<file path="src/rtl/cfg_loader.sv">
// Streams 4*BLOCKS config bytes into per-block field strobes, then checks an XOR checksum byte.
// Strobes trail byte acceptance by one cycle; load_ready drops outside a frame and whenever abort is high.
module cfg_loader #(
   parameter int BLOCKS = 8
) (
   input  logic       clk,
   input  logic       rst,
   input  logic       start,
   input  logic       abort,
   input  logic [7:0] load_data,
   input  logic       load_valid,
   output logic       load_ready,
   output logic [7:0] cfg_in,
   output logic [2:0] cfg_addr,
   output logic       set_x,
   output logic       set_y,
   output logic       set_ab,
   output logic       set_cx,
   output logic       busy,
   output logic       done,
   output logic       error
);

   localparam logic [1:0] IDLE  = 2'd0;
   localparam logic [1:0] LOAD  = 2'd1;
   localparam logic [1:0] CHECK = 2'd2;
   localparam logic [1:0] DONE  = 2'd3;

   localparam logic [2:0] LAST_BLK = 3'(BLOCKS - 1);

   logic [1:0] state;
   logic [2:0] blk_cnt;
   logic [1:0] fld_cnt;
   logic [7:0] acc;
   logic       accept;
   logic       last_byte;

   assign busy       = (state == LOAD) || (state == CHECK);
   assign done       = (state == DONE);
   assign load_ready = busy && !abort;
   assign accept     = load_valid && load_ready;
   assign last_byte  = (fld_cnt == 2'd3) && (blk_cnt == LAST_BLK);

   always_ff @(posedge clk or posedge rst) begin
      if (rst) begin
         state    <= IDLE;
         blk_cnt  <= 3'd0;
         fld_cnt  <= 2'd0;
         acc      <= 8'd0;
         cfg_in   <= 8'd0;
         cfg_addr <= 3'd0;
         set_x    <= 1'b0;
         set_y    <= 1'b0;
         set_ab   <= 1'b0;
         set_cx   <= 1'b0;
         error    <= 1'b0;
      end else begin
         set_x  <= 1'b0;
         set_y  <= 1'b0;
         set_ab <= 1'b0;
         set_cx <= 1'b0;

         // abort outranks every other input, including start in IDLE/DONE
         if (abort) begin
            state <= IDLE;
            error <= 1'b0;
         end else begin
            case (state)
               IDLE, DONE: begin
                  if (start) begin
                     state   <= LOAD;
                     blk_cnt <= 3'd0;
                     fld_cnt <= 2'd0;
                     acc     <= 8'd0;
                     error   <= 1'b0;
                  end
               end

               LOAD: begin
                  if (accept) begin
                     cfg_in   <= load_data;
                     cfg_addr <= blk_cnt;
                     acc      <= acc ^ load_data;
                     case (fld_cnt)
                        2'd0:    set_x  <= 1'b1;
                        2'd1:    set_y  <= 1'b1;
                        2'd2:    set_ab <= 1'b1;
                        default: set_cx <= 1'b1;
                     endcase
                     fld_cnt <= fld_cnt + 2'd1;
                     if (fld_cnt == 2'd3) begin
                        blk_cnt <= (blk_cnt == LAST_BLK) ? 3'd0 : blk_cnt + 3'd1;
                     end
                     if (last_byte) begin
                        state <= CHECK;
                     end
                  end
               end

               default: begin
                  // CHECK: the checksum byte never reaches the fabric
                  if (accept) begin
                     error <= (load_data != acc);
                     state <= DONE;
                  end
               end
            endcase
         end
      end
   end

endmodule

</file>
<file path="config.mk">
export PLATFORM = ihp-sg13g2
export DESIGN_NAME = cfg_loader
export DESIGN_NICKNAME = d
export VERILOG_FILES = /design/src/rtl/cfg_loader.sv
export SDC_FILE = /design/constraint.sdc
export NUM_CORES = 1
export LEC_CHECK = 0
export BUFFER_PORTS_ARGS = -buffer_cell sg13g2_buf_2
export CAP_MARGIN = 40
export CORE_UTILIZATION = 30
export DETAILED_ROUTE_END_ITERATION = 10
export GPL_ROUTABILITY_DRIVEN = 1
export HOLD_SLACK_MARGIN = 0.1
export PLACE_DENSITY_LB_ADDON = 0.12
export SLEW_MARGIN = 20
export SYNTH_ARGS = -nofsm -noshare
export SYNTH_HDL_FRONTEND = slang
export SYNTH_SLANG_ARGS = --single-unit
</file>
<file path="constraint.sdc">
create_clock -name clk -period 2.85 [get_ports clk]
set_input_delay 0.1425 -clock clk [delete_from_list [all_inputs] [get_ports clk]]
set_output_delay 0.1425 -clock clk [all_outputs]
set_load 0.05 [all_outputs]
</file>
======== Word level (Yosys, flattened, before mapping) ========
Index checks and enable logic that the tools add are counted.
storage, ports and cells
  register bits ........................... 31
  input bits .............................. 13
  output and inout port bits .............. 19
  logic and storage cells ................. 83
operators by class
  $add $sub $neg .......................... 2
  equal/unequal tests ..................... 15
  muxes and demuxes ....................... 37
  bitwise gates (word level) .............. 2
  reduce and logical (&&, ||, !) cells .... 16
operators with widths
  kind                                                   count
  2-to-1 mux 1 bit                                       19
  2-to-1 mux 8 bit                                       2
  case mux 8 bit (2 select lines)                        1
  2-to-1 mux 2 bit                                       7
  2-to-1 mux 3 bit                                       4
  inequality test 3 bit, second input constant           3
  equality test 2 bit, second input constant             4
  inequality test 8 bit                                  1
  case mux 2 bit (2 select lines)                        2
  AND reduction 4 bit                                    2
  bitwise XOR 8 bit                                      1
  inequality test 2 bit, second input constant           3
  case mux 3 bit (2 select lines)                        1
  AND reduction 3 bit                                    2
  AND reduction 5 bit                                    1
  equality test 2 x 1 -> 1 bit, second input constant    2
  zero test 2 bit                                        2
  adder 3 x 1 -> 3 bit, second input constant            1
  equality test 3 bit, second input constant             1
  logical AND 1 bit                                      3
  nonzero test 3 bit                                     1
  OR reduction 3 bit                                     1
  adder 2 x 1 -> 2 bit, second input constant            1
  inequality test 2 x 1 -> 1 bit, second input constant  1
  other kinds (6)                                        6

======== Logic depth before layout (Yosys ltp) ========
  depth after elaboration ................. 7
  mapped depth ............................ 7

======== Worst setup path before layout ========
Ideal clock, no wire load.
  kind .................................... reg2out
  start point ............................. reg state[1]
  end point ............................... out load_ready
  data arrival time ....................... 0.856 ns
  required time ........................... 2.707 ns
  slack ................................... 1.851 ns
  stages on the path, launching flop included .. 5
  cells stage by stage .................... dfrbpq_1 buf_8 nand2b_1 buf_1 a21oi_1
on the way
  longest elaborated chain between the ends .. 3
ends and longest elaborated chain
  item                                                                        RTL line  source
  from (decl)                                                                 31        logic [1:0] state;
  from (signal assigned)                                                      46        state <= IDLE;
  from (signal assigned)                                                      65        state <= IDLE;
  from (signal assigned)                                                      71        state <= LOAD;
  equality test 2 x 1 -> 1 bit / equality test 2 bit (equally long branches)  38        assign busy = (state == LOAD) || (state == CHECK);
  logical OR 1 bit *                                                          38
  logical AND 1 bit *                                                         40        assign load_ready = busy && !abort;
  to (decl)                                                                   12        output logic load_ready,
Mark *: on every way between the ends. The rest lies on a longest branch, timed or not.

======== Worst setup path after layout ========
  start point ............................. in abort
  end point ............................... reg cfg_in[4]
on the way
  longest elaborated chain between the ends .. 4
ends and longest elaborated chain
  item                                    RTL line  source
  from (decl)                             9         input logic abort,
  zero test 1 bit                         40
  logical AND 1 bit                       40
  logical AND 1 bit                       41        assign accept = load_valid && load_ready;
  AND reduction 3 bit (no source line) *  --
  to (signal assigned)                    81        cfg_in <= load_data;
  to (decl)                               13        output logic [7:0] cfg_in,
Marks and branches as above.
A chain may end at the register's enable or synchronous reset.

==> reports/qor.csv <==
stage;metric;value;unit
global_route;grt_pass1_wl;8090;um
critical_path;cp_data_required_time;2.96;ns
status;outcome;complete, no violations;
worst_hold_path;worstHoldStart;load_data[0];
routing;wl_metal3;2440;um
critical_path;path_class;input port to flip-flop;
sta;fin_ws;1.60;ns
sta;rsz0062_at_grt;false;
clock_tree;cts_buffers;9;
sta;relSlewSlack;89.6;%
sta;setup_viol;0;
sta;setup_tns;0;ns
logic_synthesis;synth_xor_area_share;4.10;%
critical_path;cp_slowest_stage_delay;0.36;ns
logic_synthesis;yosysWarnings;1;
routing;ant_nets;0;
logic_synthesis;avgSynthCellArea;18.5;sq um
floorplanning;n_tap_cell;0;
clock_tree;clk_pin_slew;0.04;ns
routing;drt-wirelength-per-cell;25.0;um
critical_path;start_kind;input port;
global_route;grt_max_degree;9;
logic_synthesis;syn_area;2830;sq um
logic_synthesis;yosys-mux-area-fraction;7.11;%
sta;drv_fanout;0;
sta;fmax;801;MHz
logic_synthesis;synth-compound-area-share;12.8;%
placement;dpl.hpwl;3780;um
global_route;antenna_found_initial;0;
critical_path;r2r_start;state[1]$_DFFE_PP0P_;
logic_synthesis;synth-simple-area-share;14.7;%
clock_tree;cts_sinks;31;
placement;place_ws;1.70;ns
critical_path;rr_endpoint;blk_cnt[0]$_DFFE_PP0P_;
worst_hold_path;hold_path_class;input port to flip-flop;
sta;fin_crit;1.25;ns
routing;first_pass_iters;4;
logic_synthesis;yosys.area.top_type;dfrbpq_1;
global_route;grt_pass1_vias;1278;
global_route;grt.total_usage;4.41;%
global_route;grt_overflow;0;
floorplanning;fp.dieArea;17500;sq um
floorplanning;pin_count;32;
critical_path;ff2ff_path_depth;5;
routing;num_vias;1181;
layout;syn_to_final_growth;13.4;%
floorplanning;coreArea;9120;sq um
pwr;p_per_area;382;nW/um^2
logic_synthesis;ys_seq_elements;31;
worst_hold_path;holdPathEnd;acc[0]$_DFFE_PP0P_;
routing;highest_layer;Metal4;
clock_tree;insertion_delay;0.22;ns
routing;wl_metal4;18;um
clock_tree;ctsRootBufferMaster;buf_4;
layout;nets;214;
logic_synthesis;yosysTopAreaCellShare;53.6;%
sta;tightest_slew;0.262;ns
placement;port_buffers;31;
layout;n_antenna_cell;0;
floorplanning;start_util;31.1;%
clock_tree;cts_tree;done;
clock_tree;cts_buffer_depth;2;
logic_synthesis;synth_commonest_cells;31 x dfrbpq_1, 16 x inv_1, 13 x o21ai_1;
logic_synthesis;yosysMostFrequentCell;dfrbpq_1;
clock_tree;htreeDepth;3;
sta;hold_viol;0;
worst_hold_path;whs_path_depth;3;
routing;drc;0;
floorplanning;fp.dieW;132;um
routing;wl;5000;um
clock_tree;postCtsSetupBuffers;0;
critical_path;r2r_slack;1.72;ns
logic_synthesis;synth_ff_type;dfrbpq_1;
routing;vias_per_cell;5.91;
critical_path;crit_chain;dlygate4sd3_1 -> buf_2 -> nor2b_1 -> and2_1 -> buf_1 -> mux2_1;
critical_path;cp.arrival;1.35;ns
sta;finalCritPeriodShare;43.8;%
floorplanning;die_y;132;um
floorplanning;row_count;25;
sta;clock_skew;0.00443;ns
logic_synthesis;synth_comb_area_leader;simple AND/OR/NAND/NOR gates;
routing;dr.first_iter.drc_count;27;
routing;wl_metal2;2540;um
logic_synthesis;postSynthCellCount;153;
layout;drive_gt1_share;24.0;%
pwr;leakage;0.382;uW
critical_path;worst_path_max_delay_cell;dlygate4sd3_1;
logic_synthesis;netlist_top_cells_area;dfrbpq_1 54%, mux2_1 6.4%, o21ai_1 4.2%;
critical_path;cp-end-kind;flip-flop;
placement;gp_congestion;0.471;
logic_synthesis;synth.distinct_cells;28;
critical_path;cp_max_fo;8;
sta;slew_viol_final;0;
logic_synthesis;ys_seq_area_share;53.6;%
logic_synthesis;synth_nets;166;
flow_run;drv_cap;0;
pwr;ir_drop;0.00224;V
registers in the layout, indices dropped and copies added (netlist names):
name and cells:
error 1, set_cx 1, fld_cnt 2, state 2, set_y 1, set_ab 1, acc 8, cfg_addr 3
set_x 1, blk_cnt 3, cfg_in 8
power breakdown:
| part | switching (uW) | internal, uW |
|---|---|---|
| Clock | 105 | 116 |
| Combinational | 147 | 90.6 |
| Sequential | 49.3 | 719 |
| Total | 302 | 925 |
stage by stage:
step                      cells  hold slack [ns]  power, uW  cell area, sq um  utilization (%)
after floorplan             153            0.195        943              2830                -
after global placement      189            0.276       1010              3060             33.6
after detailed placement    189            0.278       1010              3060             33.6
after CTS                   200            0.111       1240              3220             35.3
after global routing        200            0.105       1290              3220             35.3
final                       200            0.128       1230              3220             35.3
routing by layer:
layer | vias up | track usage, %
Metal5 | - | 0
Metal4 | 0 | 0
Metal3 | 3 | 7.41
Metal2 | 540 | 10.6
Metal1 | 638 | -
how the worst max path moves through the flow:
| stage | slack, ns | depth (start not counted) | to | start |
|---|---|---|---|---|
| 2_1_floorplan | 1.85 | 4 | load_ready | state[1]$_DFFE_PP0P_ |
| 3_3_place_gp | 1.70 | 5 | blk_cnt[0]$_DFFE_PP0P_ | state[1]$_DFFE_PP0P_ |
| 3_5_place_dp | 1.70 | 5 | blk_cnt[0]$_DFFE_PP0P_ | state[1]$_DFFE_PP0P_ |
| 4_1_cts | 1.61 | 6 | cfg_in[4]$_DFFE_PP0P_ | abort |
| 5_1_grt | 1.50 | 7 | acc[5]$_DFFE_PP0P_ | abort |
| 6_report | 1.60 | 6 | cfg_in[4]$_DFFE_PP0P_ | abort |
area by class of cell:
cell class / count / area, sq um
clock buffer: 9 / 131
inverter: 16 / 87.1
fill: 596 / 5900
sequential: 31 / 1520
multi-input combinational: 100 / 1100
clock inverter: 1 / 5.44
timing repair buffer: 43 / 377
placed cells by master (no fill, tap or decap):
cell type      instances
dfrbpq_1              31
buf_2                 31
inv_1                 17
o21ai_1               13
buf_1                 11
nor2_1                10
mux2_1                10
a21oi_1               10
a22oi_1                9
buf_4                  9
xnor2_1                8
nor2b_1                8
nand2_1                5
nand4_1                4
nand2b_1               4
and2_1                 3
or2_1                  3
a21oi_2                3
nand3b_1               2
mux2_2                 1
nor2b_2                1
and4_2                 1
nor3_2                 1
nand2_2                1
nor3_1                 1
nand3_1                1
a21o_1                 1
dlygate4sd3_1          1
worst max-delay path: cells and delay by family:
kind | cells | cell delay, ns
buffers and inverters | 3 | 0.67
muxes | 1 | 0.21
and+or+nand+nor | 2 | 0.33
logic make-up after synthesis:
| logic type | count (synthesis) |
|---|---|
| xor gates and xnor gates | 8 |
| buffers and inverters | 22 |
| AOI/OAI and AO/OA | 36 |
| muxes | 11 |
| DFF | 31 |
| and+or+nand+nor | 45 |
what timing repair did:
action                    CTS  global route
hold endpoints to repair    1             0
gates resized for setup     0             0
hold buffers                1             0
No activity file was read; power rests on OpenSTA's default activity.
